Note: the PDK is modified. The flow below ran on ASAP7 with modified .lib files, in which the cells' delays, pin capacitances and power were randomly rescaled. The results are therefore not those of the original ASAP7. The other PDK files (.lef, .gds, wire RC) are unchanged.

$ cat config.mk
export PLATFORM = asap7
export DESIGN_NAME = nishit_param_counter
export DESIGN_NICKNAME = d
export VERILOG_FILES = /design/src/rtl/nishit_param_counter.sv
export SDC_FILE = /design/constraint.sdc
export NUM_CORES = 1
export LEC_CHECK = 0
export ABC_AREA = 1
export BUFFER_PORTS_ARGS = -buffer_cell BUFx2_ASAP7_75t_R
export CAP_MARGIN = 15
export CORE_ASPECT_RATIO = 0.7
export CORE_UTILIZATION = 45
export CORNER = TC
export DETAILED_ROUTE_END_ITERATION = 10
export GPL_ROUTABILITY_DRIVEN = 0
export PLACE_DENSITY_LB_ADDON = 0.08
export SLEW_MARGIN = 20
export SYNTH_ARGS = -nofsm -noshare
export SYNTH_HDL_FRONTEND = slang
export SYNTH_SLANG_ARGS = --single-unit
export TC_NLDM_LIB_FILES = /design/modified/asap7sc7p5t_AO_RVT_TT_nldm_211120.lib /design/modified/asap7sc7p5t_INVBUF_RVT_TT_nldm_220122.lib /design/modified/asap7sc7p5t_OA_RVT_TT_nldm_211120.lib /design/modified/asap7sc7p5t_SIMPLE_RVT_TT_nldm_211120.lib /design/modified/asap7sc7p5t_SEQ_RVT_TT_nldm_220123.lib
$ cat constraint.sdc
# times in ps, capacitances in fF
create_clock -name clk -period 210 [get_ports clk]
set_input_delay 10.5 -clock clk [delete_from_list [all_inputs] [get_ports clk]]
set_output_delay 10.5 -clock clk [all_outputs]
set_load 10 [all_outputs]
$ cat src/rtl/nishit_param_counter.sv
// Parameterised up/down counter with prescaler, runtime terminal value,
// four terminal behaviours (wrap, saturate, one-shot, ping-pong) and compare flag.
module nishit_param_counter #(
    parameter int unsigned WIDTH      = 8,
    parameter int unsigned PRESCALE_W = 8
) (
    input  logic                  clk,
    input  logic                  rst,
    input  logic                  en,
    input  logic                  load,
    input  logic [WIDTH-1:0]      load_val,
    input  logic                  dir,
    input  logic [1:0]            mode,
    input  logic [WIDTH-1:0]      top,
    input  logic [PRESCALE_W-1:0] div,
    input  logic [WIDTH-1:0]      cmp_val,
    output logic [WIDTH-1:0]      count,
    output logic                  tc,
    output logic                  done,
    output logic                  cmp_match
);

    localparam logic [1:0] MODE_WRAP     = 2'b00;
    localparam logic [1:0] MODE_SATURATE = 2'b01;
    localparam logic [1:0] MODE_ONESHOT  = 2'b10;
    localparam logic [1:0] MODE_PINGPONG = 2'b11;

    logic [PRESCALE_W-1:0] pre;
    logic [PRESCALE_W-1:0] pre_nxt;
    logic                  tick_c;
    logic                  pp_dir;
    logic                  pp_dir_nxt;
    logic                  d_c;
    logic                  at_term_c;
    logic [WIDTH-1:0]      count_nxt;
    logic                  tc_nxt;
    logic                  done_nxt;

    assign cmp_match = (count == cmp_val);

    // Prescaler: one tick every div+1 enabled cycles, phase frozen while en=0.
    always_comb begin
        tick_c  = en && (pre == div);
        pre_nxt = pre;
        if (load) begin
            pre_nxt = '0;
        end else if (en) begin
            pre_nxt = tick_c ? '0 : pre + PRESCALE_W'(1);
        end
    end

    // Direction and terminal detection; loaded values above top count as terminal.
    always_comb begin
        d_c       = (mode == MODE_PINGPONG) ? pp_dir : dir;
        at_term_c = d_c ? (count >= top) : (count == '0);
    end

    // Next count, direction, flags.
    always_comb begin
        count_nxt  = count;
        pp_dir_nxt = pp_dir;
        done_nxt   = done;
        tc_nxt     = 1'b0;
        if (load) begin
            count_nxt  = load_val;
            pp_dir_nxt = dir;
            done_nxt   = 1'b0;
        end else if (tick_c && !done) begin
            if (!at_term_c) begin
                count_nxt = d_c ? count + WIDTH'(1) : count - WIDTH'(1);
            end else begin
                tc_nxt = 1'b1;
                case (mode)
                    MODE_WRAP:     count_nxt = d_c ? '0 : top;
                    MODE_SATURATE: count_nxt = count;
                    MODE_ONESHOT:  done_nxt  = 1'b1;
                    MODE_PINGPONG: begin
                        pp_dir_nxt = ~pp_dir;
                        // Step in the reversed direction unless that would leave [0, top].
                        if (!pp_dir) begin
                            if (count < top) count_nxt = count + WIDTH'(1);
                        end else begin
                            if (count != '0) count_nxt = count - WIDTH'(1);
                        end
                    end
                    default:       count_nxt = count;
                endcase
            end
        end
    end

    always_ff @(posedge clk) begin
        if (rst) begin
            count  <= '0;
            tc     <= 1'b0;
            done   <= 1'b0;
            pre    <= '0;
            pp_dir <= 1'b1;
        end else begin
            count  <= count_nxt;
            tc     <= tc_nxt;
            done   <= done_nxt;
            pre    <= pre_nxt;
            pp_dir <= pp_dir_nxt;
        end
    end

endmodule

$ cat asap7_excerpts/config.mk
# Excerpt of asap7/config.mk
# The design's config.mk overrides what is set with ?=.
export DONT_USE_CELLS          = *x1p*_ASAP7* *xp*_ASAP7*
export DONT_USE_CELLS          += SDF* ICG*
export PLACE_DENSITY ?= 0.60
export MIN_ROUTING_LAYER       ?= M2
export MIN_CLK_ROUTING_LAYER   ?= M4
export MAX_ROUTING_LAYER       ?= M7
$ cat asap7_excerpts/tech.lef
# Excerpt of asap7/lef/asap7_tech_1x_201209.lef
LAYER M1
  TYPE ROUTING ;
  DIRECTION VERTICAL ;
  PITCH 0.036 ;
  WIDTH 0.018 ;
END M1
LAYER M2
  TYPE ROUTING ;
  DIRECTION HORIZONTAL ;
  WIDTH 0.018 ;
  PITCH 0.045 0.036 ;
END M2
LAYER M3
  TYPE ROUTING ;
  DIRECTION VERTICAL ;
  PITCH 0.036 ;
  WIDTH 0.018 ;
END M3
LAYER M4
  TYPE ROUTING ;
  DIRECTION HORIZONTAL ;
  PITCH 0.048 ;
  WIDTH 0.024 ;
END M4
LAYER M5
  TYPE ROUTING ;
  DIRECTION VERTICAL ;
  PITCH 0.048 ;
  WIDTH 0.024 ;
END M5
LAYER M6
  TYPE ROUTING ;
  DIRECTION HORIZONTAL ;
  PITCH 0.064 ;
  WIDTH 0.032 ;
END M6
LAYER M7
  TYPE ROUTING ;
  DIRECTION VERTICAL ;
  PITCH 0.064 ;
  WIDTH 0.032 ;
  TYPE ROUTING ;
  DIRECTION VERTICAL ;
END M7
# Excerpt of asap7/lef/asap7sc7p5t_28_R_1x_220121a.lef
SITE asap7sc7p5t
  CLASS CORE ;
  SIZE 0.054 BY 0.270 ;
END asap7sc7p5t
$ cat asap7_excerpts/setRC.tcl
# Excerpt of asap7/setRC.tcl
# kohm/um and fF/um, for estimates until the routed wires are extracted.
set_layer_rc -layer M2 -resistance 4.62311E-02 -capacitance 1.84542E-01
set_layer_rc -layer M3 -resistance 3.63251E-02 -capacitance 1.53955E-01
set_layer_rc -layer M4 -resistance 2.03083E-02 -capacitance 1.89434E-01
set_layer_rc -layer M5 -resistance 1.93005E-02 -capacitance 1.71593E-01
set_layer_rc -layer M6 -resistance 1.18619E-02 -capacitance 1.76146E-01
set_layer_rc -layer M7 -resistance 1.25311E-02 -capacitance 1.47030E-01
set_wire_rc -signal -resistance 3.23151E-02 -capacitance 1.73323E-01
set_wire_rc -clock -resistance 5.13971E-02 -capacitance 1.44549E-01
$ cat asap7_excerpts/modified/cells.lib
/* Modified .lib (not the original ASAP7 values) */
/* An excerpt, not the whole library; the values are the modified ones that the flow read. It holds,
   for a selection of cell families, the type with the most instances after synthesis (run 1). It
   also covers part of the worst setup path after layout (run 1). Some of that path's arcs have
   their delay table, with only the index points near the path's slews and loads. Of an arc's
   conditions, only those that set its delay on the path are kept. The other tables are samples, cut
   to their first index points. All files have the units and conditions of the first. Everything
   else is left out. */
/* /design/modified/asap7sc7p5t_AO_RVT_TT_nldm_211120.lib (modified) */
library (asap7sc7p5t_AO_RVT_TT_nldm_211120) {
  delay_model : table_lookup;
  capacitive_load_unit (1,ff);
  leakage_power_unit : "1pW";
  time_unit : "1ps";
  voltage_unit : "1V";
  nom_voltage : 0.7;
  lu_table_template (delay_template_7x7_x1) {
    variable_1 : input_net_transition;
    variable_2 : total_output_net_capacitance;
  }
  cell (AOI21x1_ASAP7_75t_R) {
    area : 0.11664;
    leakage_power () {
      value : 265.344;
    }
    pin (Y) {
      direction : output;
      function : "(!A1 * !B) + (!A2 * !B)";
      max_capacitance : 23.04;
      timing () {
        related_pin : "A1";
        timing_sense : negative_unate;
        timing_type : combinational;
        cell_rise (delay_template_7x7_x1) {
          index_1 ("5, 10, 20");
          index_2 ("0.36, 0.72");
          values ( \
            "9.37535, 11.1287", \
            "10.8064, 12.5431", \
            "12.9416, 15.0323" \
          );
        }
      }
    }
    pin (A1) {
      direction : input;
      capacitance : 0.901141;
      rise_capacitance : 0.890052;
      fall_capacitance : 0.901141;
    }
    pin (A2) {
      direction : input;
      capacitance : 0.780264;
      rise_capacitance : 0.780264;
      fall_capacitance : 0.779597;
    }
    pin (B) {
      direction : input;
      capacitance : 0.91884;
      rise_capacitance : 0.91884;
      fall_capacitance : 0.917244;
    }
  }
}
/* /design/modified/asap7sc7p5t_INVBUF_RVT_TT_nldm_220122.lib (modified) */
library (asap7sc7p5t_INVBUF_RVT_TT_nldm_211120) {
  lu_table_template (delay_template_7x7_x1) {
    variable_1 : input_net_transition;
    variable_2 : total_output_net_capacitance;
  }
  cell (BUFx12f_ASAP7_75t_R) {
    area : 0.26244;
    leakage_power () {
      value : 1350.6;
    }
    pin (Y) {
      direction : output;
      function : "A";
      max_capacitance : 368.64;
    }
    pin (A) {
      direction : input;
      capacitance : 1.68687;
      rise_capacitance : 1.68687;
      fall_capacitance : 1.68582;
    }
  }
  cell (BUFx6f_ASAP7_75t_R) {
    area : 0.1458;
    pin (Y) {
      direction : output;
      function : "A";
      max_capacitance : 184.32;
      timing () {
        related_pin : "A";
        timing_sense : positive_unate;
        timing_type : combinational;
        cell_rise (delay_template_7x7_x1) {
          index_1 ("5, 10, 20");
          index_2 ("5.76, 11.52");
          values ( \
            "14.7149, 18.3721", \
            "16.1993, 19.8617", \
            "19.0337, 22.6809" \
          );
        }
      }
    }
    pin (A) {
      direction : input;
      capacitance : 0.866066;
      rise_capacitance : 0.865217;
      fall_capacitance : 0.866066;
    }
  }
  cell (INVx1_ASAP7_75t_R) {
    area : 0.04374;
    leakage_power () {
      value : 86.4584;
    }
    pin (Y) {
      direction : output;
      function : "!A";
      max_capacitance : 46.08;
      timing () {
        related_pin : "A";
        timing_sense : negative_unate;
        timing_type : combinational;
        cell_rise (delay_template_7x7_x1) {
          index_1 ("5, 10");
          index_2 ("0.72, 1.44");
          values ( \
            "5.59479, 7.97141", \
            "7.04648, 9.40888" \
          );
        }
      }
    }
    pin (A) {
      direction : input;
      capacitance : 0.588932;
      rise_capacitance : 0.588932;
      fall_capacitance : 0.588665;
    }
  }
}
/* /design/modified/asap7sc7p5t_OA_RVT_TT_nldm_211120.lib (modified) */
library (asap7sc7p5t_OA_RVT_TT_nldm_211120) {
  lu_table_template (delay_template_7x7_x1) {
    variable_1 : input_net_transition;
    variable_2 : total_output_net_capacitance;
  }
  cell (OAI21x1_ASAP7_75t_R) {
    area : 0.11664;
    leakage_power () {
      value : 159.697;
    }
    pin (Y) {
      direction : output;
      function : "(!A1 * !A2) + (!B)";
      max_capacitance : 46.08;
      timing () {
        related_pin : "A1";
        timing_sense : negative_unate;
        timing_type : combinational;
        cell_rise (delay_template_7x7_x1) {
          index_1 ("5, 10");
          index_2 ("0.72, 1.44");
          values ( \
            "9.09181, 11.5996", \
            "10.4268, 12.9598" \
          );
        }
      }
    }
    pin (A1) {
      direction : input;
      capacitance : 0.990036;
      rise_capacitance : 0.990036;
      fall_capacitance : 0.976375;
    }
    pin (A2) {
      direction : input;
      capacitance : 0.847722;
      rise_capacitance : 0.847722;
      fall_capacitance : 0.847656;
    }
    pin (B) {
      direction : input;
      capacitance : 1.11311;
      rise_capacitance : 1.11121;
      fall_capacitance : 1.11311;
    }
  }
}
/* /design/modified/asap7sc7p5t_SIMPLE_RVT_TT_nldm_211120.lib (modified) */
library (asap7sc7p5t_SIMPLE_RVT_TT_nldm_211120) {
  lu_table_template (delay_template_7x7_x1) {
    variable_1 : input_net_transition;
    variable_2 : total_output_net_capacitance;
  }
  power_lut_template (power_template_7x7_x1) {
    variable_1 : input_transition_time;
    variable_2 : total_output_net_capacitance;
  }
  cell (AND4x1_ASAP7_75t_R) {
    area : 0.10206;
    leakage_power () {
      value : 96.7342;
    }
    pin (Y) {
      direction : output;
      function : "(A * B * C * D)";
      max_capacitance : 46.08;
      timing () {
        related_pin : "D";
        timing_sense : positive_unate;
        timing_type : combinational;
        cell_rise (delay_template_7x7_x1) {
          index_1 ("10, 20, 40");
          index_2 ("0.72, 1.44");
          values ( \
            "37.2062, 42.2814", \
            "39.1076, 44.1745", \
            "42.2806, 47.4144" \
          );
        }
      }
    }
    pin (A) {
      direction : input;
      capacitance : 0.517319;
      rise_capacitance : 0.516313;
      fall_capacitance : 0.517319;
    }
    pin (B) {
      direction : input;
      capacitance : 0.480693;
      rise_capacitance : 0.480693;
      fall_capacitance : 0.470817;
    }
    pin (C) {
      direction : input;
      capacitance : 0.477894;
      rise_capacitance : 0.477894;
      fall_capacitance : 0.466398;
    }
    pin (D) {
      direction : input;
      capacitance : 0.493968;
      rise_capacitance : 0.493968;
      fall_capacitance : 0.482678;
    }
  }
  cell (AND5x2_ASAP7_75t_R) {
    area : 0.2916;
    pin (Y) {
      direction : output;
      function : "(A * B * C * D * E)";
      max_capacitance : 368.64;
      timing () {
        related_pin : "A";
        timing_sense : positive_unate;
        timing_type : combinational;
        cell_rise (delay_template_7x7_x1) {
          index_1 ("20, 40, 80");
          index_2 ("5.76, 11.52");
          values ( \
            "54.2066, 70.2143", \
            "60.5656, 76.5742", \
            "69.3214, 85.7863" \
          );
        }
      }
    }
    pin (A) {
      direction : input;
      capacitance : 0.867751;
      rise_capacitance : 0.862657;
      fall_capacitance : 0.867751;
    }
    pin (B) {
      direction : input;
      capacitance : 0.825605;
      rise_capacitance : 0.825605;
      fall_capacitance : 0.795903;
    }
    pin (C) {
      direction : input;
      capacitance : 0.850702;
      rise_capacitance : 0.850702;
      fall_capacitance : 0.820427;
    }
    pin (D) {
      direction : input;
      capacitance : 0.824428;
      rise_capacitance : 0.824428;
      fall_capacitance : 0.788812;
    }
    pin (E) {
      direction : input;
      capacitance : 0.813393;
      rise_capacitance : 0.813393;
      fall_capacitance : 0.77917;
    }
  }
  cell (NAND2x1_ASAP7_75t_R) {
    area : 0.08748;
    leakage_power () {
      value : 156.013;
    }
    pin (Y) {
      direction : output;
      function : "(!A) + (!B)";
      max_capacitance : 46.08;
      timing () {
        related_pin : "A";
        timing_sense : negative_unate;
        timing_type : combinational;
        cell_rise (delay_template_7x7_x1) {
          index_1 ("5, 10, 20");
          index_2 ("0.72, 1.44, 2.88");
          values ( \
            "8.19791, 10.5396, 15.107", \
            "9.55307, 11.9717, 16.5238", \
            "12.4431, 14.8161, 19.4246" \
          );
        }
      }
      internal_power () {
        related_pin : "B";
        rise_power (power_template_7x7_x1) {
          index_1 ("5, 10, 20");
          index_2 ("0.72, 1.44");
          values ( \
            "0.211346, 0.219753", \
            "0.203031, 0.209618", \
            "0.194806, 0.199818" \
          );
        }
      }
    }
    pin (A) {
      direction : input;
      capacitance : 0.752539;
      rise_capacitance : 0.752539;
      fall_capacitance : 0.725018;
    }
    pin (B) {
      direction : input;
      capacitance : 0.752652;
      rise_capacitance : 0.751521;
      fall_capacitance : 0.752652;
    }
  }
  cell (NOR2x1_ASAP7_75t_R) {
    area : 0.08748;
    leakage_power () {
      value : 149.354;
    }
    pin (Y) {
      direction : output;
      function : "(!A * !B)";
      max_capacitance : 46.08;
      timing () {
        related_pin : "A";
        timing_sense : negative_unate;
        timing_type : combinational;
        cell_rise (delay_template_7x7_x1) {
          index_1 ("5, 10, 20");
          index_2 ("0.72, 1.44");
          values ( \
            "10.8255, 14.098", \
            "12.5793, 15.8777", \
            "15.3639, 19.0341" \
          );
        }
      }
    }
    pin (A) {
      direction : input;
      capacitance : 1.08147;
      rise_capacitance : 1.04084;
      fall_capacitance : 1.08147;
    }
    pin (B) {
      direction : input;
      capacitance : 1.09855;
      rise_capacitance : 1.09855;
      fall_capacitance : 1.09589;
    }
  }
  cell (OR3x1_ASAP7_75t_R) {
    area : 0.08748;
    leakage_power () {
      value : 103.726;
    }
    pin (Y) {
      direction : output;
      function : "(A) + (B) + (C)";
      max_capacitance : 46.08;
      timing () {
        related_pin : "A";
        timing_sense : positive_unate;
        timing_type : combinational;
        cell_rise (delay_template_7x7_x1) {
          index_1 ("5, 10, 20");
          index_2 ("0.72, 1.44");
          values ( \
            "14.7682, 18.1652", \
            "16.6282, 20.0187", \
            "19.8195, 23.2182" \
          );
        }
      }
    }
    pin (A) {
      direction : input;
      capacitance : 0.508698;
      rise_capacitance : 0.508698;
      fall_capacitance : 0.506894;
    }
    pin (B) {
      direction : input;
      capacitance : 0.475633;
      rise_capacitance : 0.465899;
      fall_capacitance : 0.475633;
    }
    pin (C) {
      direction : input;
      capacitance : 0.475879;
      rise_capacitance : 0.465237;
      fall_capacitance : 0.475879;
    }
  }
  cell (XOR2x2_ASAP7_75t_R) {
    area : 0.16038;
    leakage_power () {
      value : 476.197;
    }
    pin (Y) {
      direction : output;
      function : "(A * !B) + (!A * B)";
      max_capacitance : 92.16;
      timing () {
        related_pin : "A";
        timing_sense : negative_unate;
        timing_type : combinational;
        when : "B";
        cell_rise (delay_template_7x7_x1) {
          index_1 ("5, 10, 20");
          index_2 ("1.44, 2.88, 5.76");
          values ( \
            "36.6697, 41.015, 48.4456", \
            "38.5298, 42.8674, 50.3019", \
            "42.2417, 46.533, 53.9547" \
          );
        }
      }
      internal_power () {
        related_pin : "B";
        when : "!A";
        rise_power (power_template_7x7_x1) {
          index_1 ("5, 10");
          index_2 ("1.44, 2.88");
          values ( \
            "0.277283, 0.285954", \
            "0.273358, 0.282509" \
          );
        }
      }
    }
    pin (A) {
      direction : input;
      capacitance : 0.745878;
      rise_capacitance : 0.679709;
      fall_capacitance : 0.745878;
    }
    pin (B) {
      direction : input;
      capacitance : 0.787345;
      rise_capacitance : 0.787345;
      fall_capacitance : 0.781113;
    }
  }
}
/* /design/modified/asap7sc7p5t_SEQ_RVT_TT_nldm_220123.lib (modified) */
library (asap7sc7p5t_SEQ_RVT_TT_nldm_220123) {
  lu_table_template (delay_template_7x7) {
    variable_1 : input_net_transition;
    variable_2 : total_output_net_capacitance;
  }
  power_lut_template (passive_power_template_7x1) {
    variable_1 : input_transition_time;
  }
  cell (DFFHQNx1_ASAP7_75t_R) {
    area : 0.2916;
    leakage_power () {
      value : 422.716;
    }
    pin (QN) {
      direction : output;
      function : "IQN";
      max_capacitance : 46.08;
      timing () {
        related_pin : "CLK";
        timing_sense : non_unate;
        timing_type : rising_edge;
        cell_fall (delay_template_7x7) {
          index_1 ("10, 20, 40");
          index_2 ("1.44, 2.88");
          values ( \
            "42.9405, 49.7601", \
            "45.6243, 52.4425", \
            "50.2405, 57.0573" \
          );
        }
      }
    }
    pin (CLK) {
      direction : input;
      capacitance : 0.351305;
      rise_capacitance : 0.351106;
      fall_capacitance : 0.351305;
      internal_power () {
        when : "(!D * !QN)";
        fall_power (passive_power_template_7x1) {
          index_1 ("5, 10, 20");
          values ( \
            "0.625482, 0.621741, 0.615312" \
          );
        }
      }
    }
    pin (D) {
      direction : input;
      capacitance : 0.413528;
      rise_capacitance : 0.413528;
      fall_capacitance : 0.411222;
    }
    ff (IQN,IQNN) {
      clocked_on : "CLK";
      next_state : "!D";
    }
  }
}
(results with the modified .lib)
[The excerpt's cells in the synthesized netlist (run 1)]
Instances and area
  NAND2x1: count 109, area 9.535 µm²
  INVx1: count 57, area 2.493 µm²
  OAI21x1: count 26, area 3.033 µm²
  XOR2x2: count 20, area 3.208 µm²
  DFFHQNx1: count 19, area 5.540 µm²
  NOR2x1: count 14, area 1.225 µm²
  AOI21x1: count 10, area 1.166 µm²
  BUFx12f: count 5, area 1.312 µm²
  OR3x1: count 5, area 0.437 µm²
  BUFx6f: count 4, area 0.583 µm²
  AND4x1: count 2, area 0.204 µm²
  other types (27): count 112, area 14.653 µm²
  total: count 383, area 43.390 µm²

[Slew, load and delay along the final worst setup path (run 1)]
With extracted wires. A load is pins plus wire; the timer also models wire resistance, so a delay can differ from the table's value at that load.
Launch
  path kind: reg2out
  launch clock arrival: 44.0 ps
Arc by arc
  DFFHQNx1: timing arc CLK->QN, edge in and out rise->fall, wire delay to the input 0.0 ps, input slew 19.6 ps, fanout 2, load capacitance 1.51 fF, cell delay 45.8 ps, output arrival 89.8 ps
  BUFx6f: timing arc A->Y, edge in and out fall->fall, wire delay to the input 0.1 ps, input slew 20.9 ps, fanout 2, load capacitance 2.58 fF, cell delay 18.3 ps, output arrival 108.2 ps
  XOR2x2: timing arc A->Y, edge in and out fall->rise, wire delay to the input 0.1 ps, input slew 6.6 ps, fanout 1, load capacitance 0.91 fF, cell delay 35.7 ps, output arrival 144.0 ps
  AND4x1: timing arc D->Y, edge in and out rise->rise, wire delay to the input 0.1 ps, input slew 11.7 ps, fanout 1, load capacitance 1.11 fF, cell delay 40.2 ps, output arrival 184.3 ps
  AND5x2: timing arc A->Y, edge in and out rise->rise, wire delay to the input 0.1 ps, input slew 21.9 ps, fanout 1, load capacitance 0.89 fF, cell delay 41.3 ps, output arrival 225.7 ps
  BUFx6f: timing arc A->Y, edge in and out rise->rise, wire delay to the input 0.0 ps, input slew 17.5 ps, fanout 1, load capacitance 10.12 fF, cell delay 20.6 ps, output arrival 246.4 ps
End of the path
  data arrival time: 247.3 ps
  data required time: 199.5 ps
  path slack: -47.8 ps

(results with the modified .lib)
==> results of run 1 <==
## cells by family (layout without fill, tap and decap cells)
group	Yosys count	after routing
DFF	19	19
xor gates and xnor gates	22	22
buffers and inverters	100	236
and+or+nand+nor	188	188
AOI/OAI and AO/OA	54	54
## flip-flops by register name (all words and copies together), names as in the netlist
name	cells
count	8
done	1
pp_dir	1
pre	8
tc	1
## worst reg2reg max path, stage by stage, from the launching register on
cell and delay (ps):
DFFHQNx1 44, BUFx6f 19, BUFx3 16, NAND2x1 6, NAND2x1 8, NAND2x1 8, OAI21x1 16, NAND2x2 12
BUFx3 17, AOI21x1 17, NAND3x2 12, NAND2x2 21, INVx5 17, NAND3x2 16, NAND2x2 8, INVx2 6
## per-layer routing
| layer | vias up | global-route usage | part of all wire |
|---|---|---|---|
| M1 | 1430 | - | - |
| M2 | 1754 | 0.225 | 0.49 |
| M3 | 148 | 0.142 | 0.40 |
| M4 | 30 | 0.0242 | 0.080 |
| M5 | 0 | 0.0159 | 0.030 |
| M6 | 0 | 0 | 0 |
| M7 | - | 0 | 0 |
## metrics by stage
stage	utilization	hold slack, ps
after floorplan	-	23.5
after global routing	0.614	1.62
final	0.614	0.257
after global placement	0.575	42.2
after CTS	0.597	0.522
after detailed placement	0.575	41.8
## placed cells by master, fill, tap and decap left out, drive strengths merged, types with 3 or more instances in the layout
master / n
NOR2: 15
OAI22: 4
NAND2: 124
OA21: 3
DFFHQN: 19
XOR2: 20
AOI21: 10
BUF: 156
AO22: 3
NAND3: 35
AO21: 6
OR3: 6
OAI21: 26
INV: 80
## cell type report
type	count	area [um2]
well taps	60	1.75
clock buffers	3	0.306
inverters	79	4.59
flip-flops and latches	19	5.54
fillers	563	36.5
clock inverters	1	0.0583
multi-input cells	264	31.8
repair buffers	153	14.0
## synth_stat cells (5+ instances only)
master    number  area [um2]
INVx1         57        2.49
OR3x1          5       0.437
DFFHQNx1      19        5.54
BUFx12f        5        1.31
NAND3x1       31        4.97
OAI21x1       26        3.03
NAND2x2       15        2.19
NAND2x1      109        9.54
NOR2x1        14        1.22
XOR2x2        20        3.21
AO21x1         6       0.525
INVx2         12       0.700
AOI21x1       10        1.17
## worst paths after layout
kind	start	end	slack [ps]	cells past startpoint
setup / recovery	count[5]	cmp_match	-48	5
hold / removal	dir	pp_dir	0.3	4
setup reg to reg	count[2]	count[3]	-38	15
hold reg to reg	done	done	58	3
## what timing repair did
action / 4_1_cts / 5_1_grt
endpoints found under the hold margin: 7 / 0
resized for setup: 12 / 24
setup buffers: 7 / 7
endpoints found under the setup margin: 15 / 19
pin swaps: 13 / 35
hold buffers: 7 / 0
## power by group through the flow
stage	Combinational, mW	Clock (mW)	Sequential [mW]
after floorplan	0.242	0	0.132
after global placement	0.312	0	0.131
after detailed placement	0.313	0	0.131
after CTS	0.324	0.0605	0.126
after global routing	0.349	0.0643	0.126
final	0.335	0.0599	0.126
==> out/qor.yml, run 1 <==
detailed_place.area_um2: 54.3
track_usage: 0.0840
cap_viol_max_count: 0
violations: "negative setup slack"
yosys.area_share.adder: 0
cpMostUsedCell: "BUFx6f"
skew_ps: 2.61
synthXorXnorAreaFrac: 0.0817
area_growth_pct: 33.6
dp_slack_ps: -31.4
start_kind: "flip-flop"
critical_path.max_stage_delay_ps: 46
required_ps: 200
crit_fanout: 2
synth_area_per_cell_um2: 0.113
stdcell_count: 579
grt_overflow: 0
synth_nets: 422
wl_m3_um: 364
die_h_um: 10.2
synth-simple-area-share: 0.474
p_sw_mw: 0.199
synth_ff_type: "DFFHQNx1"
diodes: 0
viasPerCell: 5.81
drive_gt1_frac: 0.478
p_total_mw: 0.521
clk_latency_ps: 45
cts_root_buf: "BUFx4"
drc: 0
first_global_vias: 3142
start_util: 0.459
synth_seq_area_share: 0.128
htree_levels: 1
dpl.hpwl_um: 784
wirelength_um: 913
post_drt_wl_per_cell_um: 1.58
clkSinkCount: 19
fin_ws_ps: -47.8
yosysWarnings: 1
syn_inst: 383
netlist_area_um2: 43.4
p_int_mw: 0.322
boundaryPins: 50
rows: 30
postRouteAntennaNets: 0
crit_chain: "BUFx6f > XOR2x2 > AND4x1 > AND5x2 > BUFx6f"
place_inst: 557
hold_viol: 0
synth_compound_area_frac: 0.146
setup_viol: 15
pwr-share-comb: 0.643
synth_comb_area_leader: "simple AND/OR/NAND/NOR gates"
dr.pass1.iters: 3
die_x_um: 13.7
p_leak_nw: 91.8
ys_ff_latch: 19
fin_tns_setup_ps: -436
slew_violations: 0
grt_max_degree: 12
num_vias: 3362
core_area_um2: 94.5
m2_length_um: 446
period_share: 1.23
rsz0062_at_grt: "true"
die-area_um2: 140
cts_tree: "done"
path_clk_slew_ps: 20
dr_wl_m4_um: 73
async_flop_share: 0
crit_type: "flip-flop to primary output"
numCtsBuffers: 3
fin_crit_ps: 258
cp_top_family: "simple AND/OR/NAND/NOR gates"
grt_pass1_wl_um: 1490
io_buffer_count: 49
pwr_density_cell_nw_per_um2: 8980
clock.fmax_mhz: 3880
ir_drop_mv: 2.74
ctsLongestPathBuffers: 2
cp.arrival_ps: 247
sequentialPowerShare: 0.242
end_kind: "primary output"
max-slew-margin-rel: 0.846
p_clk_frac: 0.115
drt_iter0_markers: 29
nNetsFinal: 559
ys_types: 38
worst_pin_slew_ps: 49.2
status: "complete, but fails checks"
worstPathBufferInverterCount: 2
hold_class: "input pin to flip-flop"
sw_frac_of_total: 0.381
fin_area_um2: 58.0
critPathSlowestCell: "DFFHQNx1"
Power figures use the tool's default switching activity.
==> run 2: changes to the inputs <==
Clock period 210 ps to 280 ps, I/O delays scaled along.
(results with the modified .lib)
==> run 2 against run 1 <==
The flow now finishes without violations; non-clock buffer count fell by 66; cell area decreased by 14%; via count is 7.9% lower; sequential share of layout area rose by 1.6 points; register-to-register slack better by 50 ps; worst setup slack gained 57 ps; utilization shrank 8.5 points; total power shrank 26%; critical endpoint unchanged; largest cell class unchanged.
==> out/qor.yml, run 2 (synthesis results as in run 1) <==
io_buffer_count: 49
grt_max_degree: 13
timing.rr.start: "count[4]"
hold_slack_ps: 0.0378
ir_drop_mv: 2.27
rr_worst_depth: 16
path_clk_slew_ps: 20
first_global_vias: 2909
pwr_density_cell_nw_per_um2: 7680
path_depth: 5
ctsLongestPathBuffers: 2
hold_class: "input pin to flip-flop"
dpl.hpwl_um: 727
slew_violations: 0
track_usage: 0.0783
post_drt_wl_per_cell_um: 1.68
viasPerCell: 6.04
clk_latency_ps: 44
final_common_cell: "NAND2x1"
grt_overflow: 0
setup_viol: 0
period_share: 0.968
rsz0062_at_grt: "false"
hold_viol: 0
die_x_um: 13.7
clkSinkCount: 19
fin_tns_setup_ps: 0
drc: 0
crit_fanout: 6
nNetsFinal: 493
dr.pass1.iters: 2
die_h_um: 10.2
cp_top_family: "simple AND/OR/NAND/NOR gates"
multi_input_area_um2: 30.4
p_leak_nw: 69.4
r2r_end: "count[4]"
reg2reg_slack_ps: 12
boundaryPins: 50
clock.fmax_mhz: 3690
worstPathBufferInverterCount: 2
fin_crit_ps: 271
htree_levels: 1
status: "completed"
fill_cells: 552
rows: 30
skew_ps: 2.85
place_inst: 490
hold_start: "load_val[5]"
postRouteAntennaNets: 0
num_vias: 3098
cts_root_buf: "BUFx4"
drive_gt1_frac: 0.362
crit_start: "count[5]"
drt_iter0_markers: 22
start_util: 0.459
start_kind: "flip-flop"
final_cell_mix: "NAND2x1 (109), INVx1 (57), BUFx2 (54), NAND3x1 (31), BUFx3 (28)"
die-area_um2: 140
numCtsBuffers: 3
critPathSlowestCell: "AND5x1"
cap_viol_max_count: 0
core_area_um2: 94.5
critical_path.max_stage_delay_ps: 47
end_kind: "primary output"
area_growth_pct: 15.1
max-slew-margin-rel: 0.772
crit_chain: "BUFx4f > XOR2x2 > AND4x1 > AND5x1 > BUFx6f"
cts_tree: "done"
cp.arrival_ps: 257
ff_latch_area_um2: 5.58
diodes: 0
crit_type: "flip-flop to primary output"
crit_end: "cmp_match"
largestRegisters: "count x8, pre x8"
grt_pass1_wl_um: 1390
required_ps: 266
wirelength_um: 864
stdcell_count: 513
worst_pin_slew_ps: 73.1
-- run 2: cell count changes in the layout (fill, tap and decap cells not counted), sizes merged --
cell  delta
BUF     -65
INV      -1
-- run 2: worst min path at each step --
| stage | endpoint | slack (ps) | depth (start not counted) |
|---|---|---|---|
| detailed placement | count[1] | 45 | 5 |
| finish | count[5] | 0.04 | 5 |
| CTS | count[5] | 0.05 | 5 |
| global placement | count[0] | 44 | 2 |
| global route | count[5] | 2 | 5 |
| floorplan | count[0] | 29 | 2 |
-- run 2: per-layer routing --
metal,up-vias,track usage,wire length [um]
M3,124,0.131,346
M1,1301,-,-
M5,0,0.0131,22
M2,1644,0.212,432
M7,-,0,0
M4,29,0.0242,63
M6,0,0,0
-- run 2: power by group --
group | internal [mW] | leakage [nW] | switching (mW)
Combinational | 0.0994 | 59.6 | 0.108
Clock | 0.0523 | 1.77 | 0.0253
Sequential | 0.0933 | 8.04 | 0.00532
Total | 0.245 | 69.4 | 0.138
-- run 2: metrics by stage --
stage	utilization	area, um2	power, mW	worst slack, ps
after floorplan	-	43.4	0.276	36.6
after global placement	0.502	47.4	0.298	16.3
after detailed placement	0.502	47.4	0.298	14.1
after CTS	0.515	48.7	0.376	2.59
after global routing	0.528	49.9	0.397	1.68
final	0.528	49.9	0.383	9.04
-- run 2: worst reg2reg max path, stage delays in order (launching register included) --
cell and delay [ps]:
DFFHQNx2 51, BUFx3 25, INVx8 10, NAND2x1 7, NAND2x1 12, NAND2x2 9, NOR2x2 12, NAND2x2 10
NAND3x1 11, NAND2x1 10, OAI21x1 13, INVx2 11, NAND2x2 19, BUFx3 23, NAND2x1 8, AOI21x1 11
BUFx2 18
-- run 2: area by class of cell --
class | count | area share
multi-input combinational | 264 | 0.610
timing repair buffer | 87 | 0.142
sequential | 19 | 0.112
inverter | 79 | 0.0867
tap | 60 | 0.0350
clock buffer | 4 | 0.0149
-- run 2: timing repair --
action | 4_1_cts | 5_1_grt
hold buffers | 6 | 0
setup buffers | 1 | 12
endpoints found under the setup margin | 1 | 4
pin swaps | 0 | 2
endpoints found under the hold margin | 7 | 0
resized for setup | 2 | 5
